## src/rtl/ppu_decode_stage.sv

```systemverilog
// ppu_decode_stage: registered MIPS instruction-decode stage.
//   Decodes the IF/ID instruction into a packed control word, register
//   specifiers, resolved destination and extended immediate, all held in a
//   one-cycle output register. Adds a load-use interlock (one bubble),
//   EX backpressure, flush and a saturating illegal-instruction counter.
// Ports:
//   clk, reset          rising-edge clock, synchronous active-high reset
//   if_valid, instr     instruction from IF/ID
//   ex_ready            EX accepts the held output this cycle
//   flush               drop the held output and the current input
//   id_stall            combinational: IF must hold instr and PC
//   id_valid            output register holds a real instruction
//   id_ctrl             {src_op[2:0], alu_op[3:0], b_instr, load, rf_en,
//                        ta_instr, mem_size[1:0], mem_rw, mem_se, mem_en,
//                        hi_en, lo_en}
//     src_op: 0 rs/rt, 1 rs/imm, 2 shamt/rt, 3 rs/zero (compare with zero),
//             4 link (write PC+8)
//   id_rs, id_rt        source specifiers
//   id_dest             resolved destination register
//   id_imm              extended immediate
//   id_illegal          unsupported encoding (control word all zero)
//   illegal_cnt         saturating count of issued illegal instructions
module ppu_decode_stage #(
  parameter int INSTR_W = 32,
  parameter int REG_W   = 5,
  parameter int CNT_W   = 8
) (
  input  logic               clk,
  input  logic               reset,
  input  logic               if_valid,
  input  logic [INSTR_W-1:0] instr,
  input  logic               ex_ready,
  input  logic               flush,
  output logic               id_stall,
  output logic               id_valid,
  output logic [17:0]        id_ctrl,
  output logic [REG_W-1:0]   id_rs,
  output logic [REG_W-1:0]   id_rt,
  output logic [REG_W-1:0]   id_dest,
  output logic [31:0]        id_imm,
  output logic               id_illegal,
  output logic [CNT_W-1:0]   illegal_cnt
);

  typedef enum logic {RUN, INTERLOCK} state_t;

  localparam logic [2:0] SRC_REG   = 3'd0;
  localparam logic [2:0] SRC_IMM   = 3'd1;
  localparam logic [2:0] SRC_SHAMT = 3'd2;
  localparam logic [2:0] SRC_ZERO  = 3'd3;
  localparam logic [2:0] SRC_LINK  = 3'd4;

  state_t           state;
  logic             sb_valid;
  logic [REG_W-1:0] sb_dest;

  logic [5:0]       opcode, funct;
  logic [REG_W-1:0] f_rs, f_rt, f_rd;
  logic [15:0]      f_imm;

  assign opcode = instr[31:26];
  assign funct  = instr[5:0];
  assign f_rs   = instr[25:21];
  assign f_rt   = instr[20:16];
  assign f_rd   = instr[15:11];
  assign f_imm  = instr[15:0];

  logic [2:0]       d_src;
  logic [3:0]       d_alu;
  logic [1:0]       d_size;
  logic             d_b, d_load, d_wr, d_ta, d_rw, d_se, d_men;
  logic             d_illegal, d_use_rs, d_use_rt, d_zext, d_lui;
  logic [REG_W-1:0] d_dest_raw, d_dest;
  logic [17:0]      d_ctrl;
  logic [31:0]      d_imm;

  always_comb begin
    d_src = SRC_REG; d_alu = '0; d_size = '0;
    d_b = 1'b0; d_load = 1'b0; d_wr = 1'b0; d_ta = 1'b0;
    d_rw = 1'b0; d_se = 1'b0; d_men = 1'b0;
    d_illegal = 1'b0; d_use_rs = 1'b1; d_use_rt = 1'b0;
    d_zext = 1'b0; d_lui = 1'b0; d_dest_raw = '0;
    case (opcode)
      6'h00: begin
        d_dest_raw = f_rd; d_wr = 1'b1; d_use_rt = 1'b1;
        case (funct)
          6'h20: d_alu = 4'h0;
          6'h21: d_alu = 4'h1;
          6'h22: d_alu = 4'h2;
          6'h23: d_alu = 4'h3;
          6'h24: d_alu = 4'h4;
          6'h25: d_alu = 4'h5;
          6'h26: d_alu = 4'h6;
          6'h27: d_alu = 4'h7;
          6'h2A: d_alu = 4'h8;
          6'h2B: d_alu = 4'h9;
          6'h00: begin d_alu = 4'hB; d_src = SRC_SHAMT; d_use_rs = 1'b0; end
          6'h02: begin d_alu = 4'hC; d_src = SRC_SHAMT; d_use_rs = 1'b0; end
          6'h03: begin d_alu = 4'hD; d_src = SRC_SHAMT; d_use_rs = 1'b0; end
          6'h08: begin d_alu = 4'hE; d_ta = 1'b1; d_wr = 1'b0; d_use_rt = 1'b0; end
          6'h09: begin d_alu = 4'hE; d_ta = 1'b1; d_src = SRC_LINK; d_use_rt = 1'b0; end
          default: d_illegal = 1'b1;
        endcase
      end
      6'h01: begin
        d_alu = 4'h3; d_b = 1'b1; d_src = SRC_ZERO;
        case (f_rt)
          5'h00, 5'h01: ;
          5'h10, 5'h11: begin d_wr = 1'b1; d_dest_raw = REG_W'(31); d_src = SRC_LINK; end
          default:      d_illegal = 1'b1;
        endcase
      end
      6'h02: begin d_alu = 4'hE; d_ta = 1'b1; d_use_rs = 1'b0; end
      6'h03: begin
        d_alu = 4'hE; d_ta = 1'b1; d_use_rs = 1'b0;
        d_wr = 1'b1; d_dest_raw = REG_W'(31); d_src = SRC_LINK;
      end
      6'h04, 6'h05: begin d_alu = 4'h3; d_b = 1'b1; d_use_rt = 1'b1; end
      6'h06, 6'h07: begin d_alu = 4'h3; d_b = 1'b1; d_src = SRC_ZERO; end
      6'h08, 6'h09, 6'h0A, 6'h0B, 6'h0C, 6'h0D, 6'h0E, 6'h0F: begin
        d_src = SRC_IMM; d_wr = 1'b1; d_dest_raw = f_rt;
        case (opcode[2:0])
          3'h0: d_alu = 4'h0;
          3'h1: d_alu = 4'h1;
          3'h2: d_alu = 4'h8;
          3'h3: d_alu = 4'h9;
          3'h4: begin d_alu = 4'h4; d_zext = 1'b1; end
          3'h5: begin d_alu = 4'h5; d_zext = 1'b1; end
          3'h6: begin d_alu = 4'h6; d_zext = 1'b1; end
          default: begin d_alu = 4'hA; d_lui = 1'b1; d_use_rs = 1'b0; end
        endcase
      end
      6'h20, 6'h21, 6'h23, 6'h24, 6'h25: begin
        d_alu = 4'h1; d_src = SRC_IMM; d_load = 1'b1; d_wr = 1'b1;
        d_dest_raw = f_rt; d_men = 1'b1;
        case (opcode)
          6'h20:   begin d_size = 2'b00; d_se = 1'b1; end
          6'h21:   begin d_size = 2'b01; d_se = 1'b1; end
          6'h24:   d_size = 2'b00;
          6'h25:   d_size = 2'b01;
          default: d_size = 2'b10;
        endcase
      end
      6'h28, 6'h29, 6'h2B: begin
        d_alu = 4'h1; d_src = SRC_IMM; d_rw = 1'b1; d_men = 1'b1; d_use_rt = 1'b1;
        d_size = (opcode == 6'h28) ? 2'b00 : (opcode == 6'h29) ? 2'b01 : 2'b10;
      end
      default: d_illegal = 1'b1;
    endcase
    // An unsupported encoding reads rs only and drives no control at all.
    if (d_illegal) begin
      d_use_rs = 1'b1;
      d_use_rt = 1'b0;
    end
  end

  assign d_dest = d_illegal ? '0 : d_dest_raw;
  assign d_ctrl = d_illegal ? '0 :
                  {d_src, d_alu, d_b, d_load, d_wr && (d_dest != '0), d_ta,
                   d_size, d_rw, d_se, d_men, 2'b00};
  assign d_imm  = d_lui  ? {f_imm, 16'h0000} :
                  d_zext ? {16'h0000, f_imm} : {{16{f_imm[15]}}, f_imm};

  logic hazard, hold, adv, take;

  assign hazard = (state == RUN) && if_valid && sb_valid && (sb_dest != '0) &&
                  ((d_use_rs && (f_rs == sb_dest)) || (d_use_rt && (f_rt == sb_dest)));
  // Backpressure wins over a hazard; the hazard is re-evaluated once EX drains.
  assign hold     = id_valid && !ex_ready;
  assign id_stall = !reset && !flush && (hold || hazard);
  assign adv      = reset || flush || !hold;
  assign take     = !reset && !flush && !hold && !hazard && if_valid;

  always_ff @(posedge clk) begin
    if (adv) begin
      id_valid   <= take;
      id_ctrl    <= take ? d_ctrl : '0;
      id_rs      <= take ? f_rs   : '0;
      id_rt      <= take ? f_rt   : '0;
      id_dest    <= take ? d_dest : '0;
      id_imm     <= take ? d_imm  : '0;
      id_illegal <= take && d_illegal;
    end
    if (reset)
      illegal_cnt <= '0;
    else if (take && d_illegal && !(&illegal_cnt))
      illegal_cnt <= illegal_cnt + 1'b1;
    if (reset || flush) begin
      state    <= RUN;
      sb_valid <= 1'b0;
      sb_dest  <= '0;
    end else if (!hold) begin
      state    <= hazard ? INTERLOCK : RUN;
      sb_valid <= take && d_load && (d_dest != '0);
      sb_dest  <= d_dest;
    end
  end

endmodule

```

## config.mk

```make
export PLATFORM = asap7
export DESIGN_NAME = ppu_decode_stage
export DESIGN_NICKNAME = d
export VERILOG_FILES = /design/src/rtl/ppu_decode_stage.sv
export SDC_FILE = /design/constraint.sdc
export NUM_CORES = 1
export LEC_CHECK = 0
export BUFFER_PORTS_ARGS = -buffer_cell BUFx2_ASAP7_75t_R
export CAP_MARGIN = 25
export CORE_ASPECT_RATIO = 0.7
export CORE_MARGIN = 1
export CORE_UTILIZATION = 49
export CORNER = BC
export DETAILED_ROUTE_END_ITERATION = 12
export GPL_TIMING_DRIVEN = 0
export HOLD_SLACK_MARGIN = 12.0
export MAX_ROUTING_LAYER = M5
export PLACE_DENSITY = 0.76
export SLEW_MARGIN = 20
export SYNTH_ARGS = -nofsm -noshare
export SYNTH_HDL_FRONTEND = slang
export SYNTH_SLANG_ARGS = --single-unit
export TNS_END_PERCENT = 30
```

## constraint.sdc

```tcl
# times in ps, capacitances in fF
create_clock -name clk -period 210 [get_ports clk]
set_input_delay 21 -clock clk [delete_from_list [all_inputs] [get_ports clk]]
set_output_delay 21 -clock clk [all_outputs]
set_load 10 [all_outputs]
```

Word level (Yosys, flattened, before mapping)
Index checks and enable logic that the tools add are counted.
{"block": "op_classes", "addsub": 1, "n_eq_ne": 48, "n_mux": 40, "bitwise_logic": 3, "n_reduce_logical": 59}
{"cell": "== test 6 bit, second input constant", "count": 18}
{"cell": "two-way mux 32 bit", "count": 2}
{"cell": "== test 6 x 4 -> 1 bit, second input constant", "count": 10}
{"cell": "one-hot mux 4 bit (13 select lines)", "count": 1}
{"cell": "one-hot mux 4 bit (7 select lines)", "count": 1}
{"cell": "== test 6 x 2 -> 1 bit, second input constant", "count": 4}
{"cell": "== test 6 x 3 -> 1 bit, second input constant", "count": 4}
{"cell": "OR reduction 22 bit", "count": 1}
{"cell": "two-way mux 1 bit", "count": 20}
{"cell": "one-hot mux 4 bit (5 select lines)", "count": 1}
{"cell": "one-hot mux 5 bit (4 select lines)", "count": 1}
{"cell": "OR reduction 2 bit", "count": 9}
{"cell": "logical AND 1 bit", "count": 17}
{"cell": "OR reduction 16 bit", "count": 1}
{"cell": "OR reduction 8 bit", "count": 2}
{"cell": "one-hot mux 3 bit (5 select lines)", "count": 1}
{"cell": "OR reduction 15 bit", "count": 1}
{"cell": "OR reduction 5 bit", "count": 3}
{"cell": "OR reduction 14 bit", "count": 1}
{"cell": "OR reduction 13 bit", "count": 1}
{"cell": "zero test 6 bit", "count": 2}
{"cell": "OR reduction 3 bit", "count": 4}
{"cell": "== test 5 bit", "count": 2}
{"cell": "== test 5 bit, second input constant", "count": 2}
{"cell": "22 further kinds", "count": 42}
{"block": "totals", "reg_bits": 82, "out_inout_bits": 76, "wordCells": 165}

Longest topological paths before layout
Gate-level depths: netlist of run 1.
{"block": "logic_depth", "word_depth": 13, "mapped_depth": 10}

Least setup slack after synthesis of run 1
No wires, ideal clock.
{"block": "synth_path", "path_kind": "register to register", "start": "register sb_dest[2]", "end": "register id_ctrl[9]", "setup_time_ps": 10.1, "arrival_ps": 225.6, "slack_ps": -25.7, "stages_incl_launch_ff": 9, "path_buffers": 2, "synth_period_minus_slack_ps": 235.7, "cell_sequence": "DFFHQNx1 XNOR2x1 OR5x1 OR4x1 OA21x2 OA31x2 BUFx6f BUFx4f AO32x1"}
{"block": "synth_via", "elab_chain_len": 9, "elab_cells_between_ends": 13, "classes_between": "2 x eq/ne; 1 x bitwise; 10 x reduce/logical"}
{"element": "start, declared", "line": "55", "source": "logic [REG_W-1:0] sb_dest;"}
{"element": "start signal, assigned", "line": "195", "source": "sb_dest <= d_dest;"}
{"element": "== test 5 bit", "line": "167", "source": "((d_use_rs && (f_rs == sb_dest)) || (d_use_rt && (f_rt == sb_dest)));"}
{"element": "logical AND 1 bit", "line": "167"}
{"element": "logical OR 1 bit", "line": "167"}
{"element": "logical AND 1 bit (*)", "line": "166", "source": "assign hazard = (state == RUN) && if_valid && sb_valid && (sb_dest != '0) &&"}
{"element": "zero test 1 bit (*)", "line": "172", "source": "assign take = !reset && !flush && !hold && !hazard && if_valid;"}
{"element": "logical AND 1 bit (*) (2 in series)", "line": "172"}
{"element": "NOT 1 bit (no line) (*)"}
{"element": "OR reduction 2 bit (no line) (*)"}
{"element": "end signal, assigned", "line": "177", "source": "id_ctrl <= take ? d_ctrl : '0;"}
{"element": "end, declared", "line": "36", "source": "output logic [17:0] id_ctrl,"}
Mark *: on every way between the ends. The rest lies on a longest branch, timed or not.
A chain may end at the register's enable or synchronous reset.

Worst setup path in the final report of run 1
{"block": "layout_path", "start": "register sb_dest[1]", "end": "output id_stall"}
{"block": "layout_via", "elab_chain_len": 6, "elab_cells_between_ends": 10, "classes_between": "2 x eq/ne; 8 x reduce/logical"}
{"element": "== test 5 bit", "line": "167"}
{"element": "logical AND 1 bit", "line": "167"}
{"element": "logical OR 1 bit", "line": "167"}
{"element": "logical AND 1 bit (*)", "line": "166"}
{"element": "logical OR 1 bit (*)", "line": "170", "source": "assign id_stall = !reset && !flush && (hold || hazard);"}
{"element": "logical AND 1 bit (*)", "line": "170"}
{"element": "end, declared", "line": "34", "source": "output logic id_stall,"}
Marks and branches as above.

==> flow_metrics.py, run 1 <==
metrics = {
    "synth": {
        "synth_area_leaders": "DFFHQNx1 (41%), AO32x1 (14%), INVx1 (7.4%)",
        "synth_area_um2": 57.1,
        "synth_seq_area_share_pct": 40.8,
        "synthesis.yosys.warnings": 1,
        "syn_area_per_cell_um2": 0.125,
        "yosysUniqueCellTypes": 37,
        "synthArstFlopShare_pct": 0,
        "synth_top_area_cell": "DFFHQNx1",
        "yosysMostFrequentCell": "INVx1",
        "syn_inst": 456,
        "synthTopCellsByCount": "INVx1 (97), DFFHQNx1 (80), AO32x1 (67)",
        "synth_ff_type": "DFFHQNx1",
        "yosysTopAreaCellShare_pct": 40.8,
        "ys_ff_latch": 80,
    },
    "grt": {
        "m4_usage_pct": 5.20,
        "grtUsagem3_pct": 21.9,
        "grt.busiest_layer": "M2",
        "grt_util_all_layers_pct": 15.1,
        "grt_max_degree": 16,
        "grt_overflow": 0,
        "grt_pass1_vias": 4953,
        "grt_pass1_wl_mm": 2.46,
        "grtUsagem2_pct": 26.6,
    },
    "route": {
        "drt-wirelength-per-cell_um": 2.14,
        "drt_wl_total_mm": 1.57,
        "dr.pass1.iters": 4,
        "route.detailed.drc": 0,
        "vias": 5385,
        "viasPerCell": 7.34,
        "route.m4.wl_um": 240,
        "wl_m3_um": 708,
        "antenna_left": 0,
        "drt_iter0_drc": 163,
        "wl_m2_um": 570,
    },
    "place": {
        "hpwl_mm": 1.11,
        "port_buffers": 103,
        "gp_congestion": 0.657,
        "place_area_um2": 66.6,
    },
    "worst_setup_path": {
        "startpoint_type": "flip-flop",
        "r2r_cells": 10,
        "critPathLaunch": "sb_dest[1]$_SDFFE_PP0N_",
        "cp-end-kind": "primary output",
        "arrival_ps": 250,
        "critPathKind": "reg2out",
        "rr_startpoint": "sb_dest[2]$_SDFFE_PP0N_",
        "reg2reg_slack_ps": -58,
        "worstPathMaxFanout": 4,
        "regToRegEndpoint": "id_ctrl[7]$_SDFFCE_PP0P_",
        "crit_path_end": "id_stall",
        "required_ps": 189,
    },
    "worst_hold_path": {
        "holdCritPathClass": "in2reg",
    },
    "pwr": {
        "peakVddDrop_v": 0.00489,
        "leakage_nw": 48.5,
        "p_per_area_nw_per_um2": 16000,
        "totalPowerFinal_mw": 1.22,
    },
    "outcome": {
        "violations": "negative setup slack",
        "outcome": "finished, violations left",
    },
    "floorplanning": {
        "die_y_um": 11.0,
        "rows": 33,
        "io_pins": 113,
        "start_util_pct": 49.9,
        "die_area_um2": 164,
        "core_area_um2": 115,
        "die_width_um": 14.9,
    },
    "sta": {
        "min_period_over_period_pct": 129,
        "setup_viol": 75,
        "finalHoldViolCount": 0,
        "relSlewSlack_pct": 83.3,
        "period_minus_slack_ps": 271,
        "worst_pin_slew_ps": 53.4,
        "fin_ws_ps": -61.0,
        "clock-skew-final_ps": 3.76,
        "rsz0062_at_grt": "true",
        "slew_violations": 0,
        "fmax_mhz": 3690,
    },
    "clock_tree": {
        "cts_buffer_depth": 2,
        "cts.sinks": 80,
        "clk_pin_slew_ps": 23,
        "htreeDepth": 3,
        "clock_latency_ps": 49,
        "cts_buffers": 9,
        "clock-root-buffer": "BUFx4",
        "tritoncts": "built",
    },
    "finish": {
        "nNetsFinal": 700,
        "final_area_um2": 76.6,
        "syn2layout_area_growth_pct": 34.1,
        "n_antenna_cell": 0,
        "drive_above_1_share_pct": 44.6,
    },
    "flow_run": {
        "drv_cap": 0,
    },
}
## worst max-delay path, cell delays in order (launching register included)
cell,delay (ps)
DFFHQNx2,52
XNOR2x2,28
OR5x1,30
AO21x1,21
OR2x2,18
AO21x1,19
AOI21x1,12
BUFx6f,18
## worst min-delay path by stage
stage                         start                           to  slack [ps]  cells after the start
after floorplan           instr[21]       id_rs[0]$_SDFFCE_PN0P_          24                      1
after global placement        reset  illegal_cnt[7]$_SDFFE_PP0P_          35                      2
after detailed placement      reset  illegal_cnt[7]$_SDFFE_PP0P_          35                      2
after CTS                 instr[14]     id_imm[14]$_SDFFCE_PP0P_          12                      4
after global routing      instr[19]       id_rt[3]$_SDFFCE_PN0P_          12                      4
final                     instr[20]       id_rt[4]$_SDFFCE_PN0P_          14                      4
## layout make-up
type / instances / area (µm²)
Buffer: 37 / 3.43
Clock buffer: 10 / 1.15
Clock inverter: 6 / 1.01
Fill cell: 588 / 37.9
Inverter: 98 / 4.30
Multi-Input combinational cell: 240 / 26.5
Sequential cell: 80 / 23.4
Tap cell: 66 / 1.92
Tie cell: 2 / 0.0875
Timing Repair Buffer: 195 / 14.8
## metal layers
metal	vias to the layer above	share of wire, %
M5	0	3.4
M2	2813	36
M6	0	0
M3	480	45
M4	75	15
M7	-	0
M1	2017	-
## stage by stage
stage	hold WS, ps	util, %	TNS, ps	cells	setup slack, ps
floorplan	23.6	-	-1336	457	-24.0
global placement	35.0	58.2	-2854	626	-46.6
detailed placement	35.2	58.2	-2993	626	-48.8
CTS	12.1	66.3	-3518	729	-59.3
global route	12.2	66.9	-3983	734	-66.1
finish	13.7	66.9	-3542	734	-61.0
## cell usage in the layout (no fill, tap or decap), types with 5 or more instances in the layout
| cell | n |
|---|---|
| AND2x2 | 8 |
| AND3x1 | 9 |
| AO21x1 | 27 |
| AO32x1 | 67 |
| BUFx2 | 206 |
| BUFx3 | 14 |
| BUFx4 | 9 |
| BUFx6f | 10 |
| DFFHQNx1 | 77 |
| INVx1 | 97 |
| NAND2x1 | 15 |
| NOR2x1 | 6 |
| OA211x2 | 5 |
| OA21x2 | 12 |
| OAI21x1 | 10 |
| OR2x2 | 5 |
| OR3x1 | 16 |
| OR4x1 | 9 |
| OR5x1 | 6 |
| XNOR2x2 | 9 |
## state kept, by name (all words and copies together) (netlist names), 5 cells and up
signal       cells
id_rs            5
id_rt            5
id_imm          32
id_dest          5
sb_dest          5
id_ctrl         16
illegal_cnt      8
## where the power goes
part | total, mW | internal, mW | switching (mW)
Combinational | 0.243 | 0.105 | 0.137
Sequential | 0.588 | 0.584 | 0.00407
Clock | 0.393 | 0.158 | 0.236
## kinds of logic (layout without fill, tap and decap cells)
group           Yosys count  in the layout  share of synthesized area [%]
buf+inv                 135            346                           12.7
compound gates          140            140                           28.0
xor+xnor                 13             13                           3.75
simple gates             87             87                           14.6
other cells               1              2                         0.0766
flops                    80             80                           40.8
## what timing repair did
| action | CTS | global route |
|---|---|---|
| pin swaps | 11 | 15 |
| gates resized for setup | 25 | 3 |
| hold buffers | 76 | 1 |
| gates cloned | 4 | 0 |
| setup buffers | 7 | 4 |
| endpoints found under the setup margin | 73 | 75 |
| hold endpoints to repair | 59 | 1 |
Power figures use the tool's default switching activity.
==> run 2, diff against run 1 <==
GPL_TIMING_DRIVEN = default   (was 0)
SETUP_SLACK_MARGIN = 5.0   (was default)
==> run 2 against run 1 <==
Against the previous run: the flow still finishes with violations (negative setup slack); combinational power rose by 8.2%; clock skew shrank 0.77 ps; critical path depth is 1 higher; die area stayed put; critical path type unchanged; critical endpoint unchanged.
==> flow_metrics.py, run 2 (synthesis results as in run 1) <==
metrics = {
    "outcome": {
        "outcome": "finished, violations left",
        "violations": "negative setup slack",
    },
    "grt": {
        "m4_usage_pct": 3.59,
        "grt.busiest_layer": "M2",
        "grt_pass1_wl_mm": 2.48,
        "grtUsagem2_pct": 27.8,
        "grt_overflow": 0,
        "grtUsagem3_pct": 21.9,
        "grt_util_all_layers_pct": 15.1,
        "grt_max_degree": 31,
        "grt_pass1_vias": 5073,
    },
    "route": {
        "drt_iter0_drc": 214,
        "drt_wl_total_mm": 1.66,
        "wl_m2_um": 573,
        "drt-wirelength-per-cell_um": 2.15,
        "dr.pass1.iters": 4,
        "route.m4.wl_um": 246,
        "wl_m3_um": 774,
        "vias": 5616,
        "viasPerCell": 7.27,
        "route.detailed.drc": 0,
        "antenna_left": 0,
    },
    "sta": {
        "period_minus_slack_ps": 274,
        "clock-skew-final_ps": 2.98,
        "relSlewSlack_pct": 76.0,
        "setup_viol": 74,
        "finalHoldViolCount": 0,
        "slew_violations": 0,
        "fin_ws_ps": -63.6,
        "rsz0062_at_grt": "true",
        "worst_pin_slew_ps": 76.7,
        "fmax_mhz": 3650,
        "min_period_over_period_pct": 130,
    },
    "finish": {
        "final-seq-area_um2": 23.3,
        "final_cells": 772,
        "drive_above_1_share_pct": 47.6,
        "final_common_cell": "BUFx2",
        "multi_input_area_um2": 26.8,
        "n_antenna_cell": 0,
        "nNetsFinal": 738,
        "fill_cells": 527,
        "mostFrequentLayoutCells": "BUFx2 (178), INVx1 (97), DFFHQNx1 (79)",
        "syn2layout_area_growth_pct": 40.6,
        "largest-register": "id_imm",
        "largest_reg_flops": 32,
        "top_regs": "id_imm (32), id_ctrl (16), illegal_cnt (8)",
    },
    "worst_setup_path": {
        "arrival_ps": 253,
        "startpoint_type": "flip-flop",
        "critPathKind": "reg2out",
        "rr_startpoint": "sb_dest[0]$_SDFFE_PP0N_",
        "critPathLaunch": "sb_dest[0]$_SDFFE_PP0N_",
        "cp-end-kind": "primary output",
        "worstPathMaxFanout": 2,
        "required_ps": 189,
    },
    "clock_tree": {
        "clk_pin_slew_ps": 21,
        "htreeDepth": 3,
        "tritoncts": "built",
        "cts_buffers": 9,
        "cts_buffer_depth": 2,
        "cts.sinks": 80,
        "clock_latency_ps": 48,
        "clock-root-buffer": "BUFx4",
    },
    "pwr": {
        "peakVddDrop_v": 0.00502,
        "p_per_area_nw_per_um2": 15900,
        "leakage_nw": 53.5,
    },
    "floorplanning": {
        "io_pins": 113,
        "start_util_pct": 49.9,
        "die_area_um2": 164,
        "die_y_um": 11.0,
        "die_width_um": 14.9,
        "rows": 33,
        "core_area_um2": 115,
    },
    "place": {
        "place_inst": 670,
        "gp_congestion": 0.651,
        "place_ws_ps": -23.5,
        "hpwl_mm": 1.12,
        "port_buffers": 110,
    },
    "flow_run": {
        "drv_cap": 0,
    },
    "worst_hold_path": {
        "holdCritPathClass": "in2reg",
        "hold_start": "instr[2]",
    },
}
run 2: final cells by class:
cell class	count	share of cell area [%]
tie cells	2	0.109
clock inverters	4	0.508
inverters	98	5.35
multi-input cells	240	33.3
well taps	66	2.40
clock buffers	12	1.92
repair buffers	270	27.3
flip-flops and latches	80	29.1
run 2: critical path: stages, from the launching register on:
cell and delay (ps):
DFFHQNx1 44, BUFx3 17, XNOR2x2 24, OR5x1 33
AO21x1 20, OR2x2 17, AO21x1 18, AOI21x1 12
BUFx6f 18
run 2: report_power, final:
| group | leakage [nW] | internal (mW) | switching, mW | total (mW) |
|---|---|---|---|---|
| clock | 1.60 | 0.199 | 0.226 | 0.425 |
| combinational | 38.7 | 0.121 | 0.142 | 0.263 |
| sequential | 13.2 | 0.584 | 0.00385 | 0.588 |
| total | 53.5 | 0.903 | 0.372 | 1.28 |
run 2: final timing paths:
path	endpoint	slack (ps)	cells after the start
max reg2reg	id_ctrl[15]$_SDFFCE_PP0P_	-42	12
max	id_stall	-64	8
min	id_imm[2]$_SDFFCE_PP0P_	13	4
min reg2reg	id_ctrl[13]$_SDFFCE_PP0P_	37	1
run 2: layer usage:
| layer | vias up | part of all wire [%] |
|---|---|---|
| M7 | - | 0 |
| M6 | 0 | 0 |
| M5 | 0 | 3.7 |
| M4 | 90 | 15 |
| M3 | 540 | 47 |
| M2 | 2890 | 35 |
| M1 | 2096 | - |
run 2: what timing repair did:
item | in CTS | in global routing
pin swaps | 31 | 52
setup buffers | 8 | 9
gates cloned | 3 | 1
endpoints found under the setup margin | 74 | 75
gates resized for setup | 18 | 12
hold buffers | 62 | 6
endpoints found under the hold margin | 50 | 6
run 2: stage by stage:
stage / area, µm² / hold WS [ps] / power, mW / utilization [%] / TNS, ps
6_report: 80.3 / 13.1 / 1.28 / 70.1 / -2455
5_1_grt: 80.3 / 12.1 / 1.30 / 70.1 / -2659
4_1_cts: 79.0 / 12.0 / 1.26 / 68.9 / -1290
3_5_place_dp: 70.8 / 34.8 / 0.831 / 61.9 / -1340
3_3_place_gp: 70.8 / 34.8 / 0.829 / 61.9 / -1053
2_1_floorplan: 57.2 / 23.6 / 0.763 / - / -1336
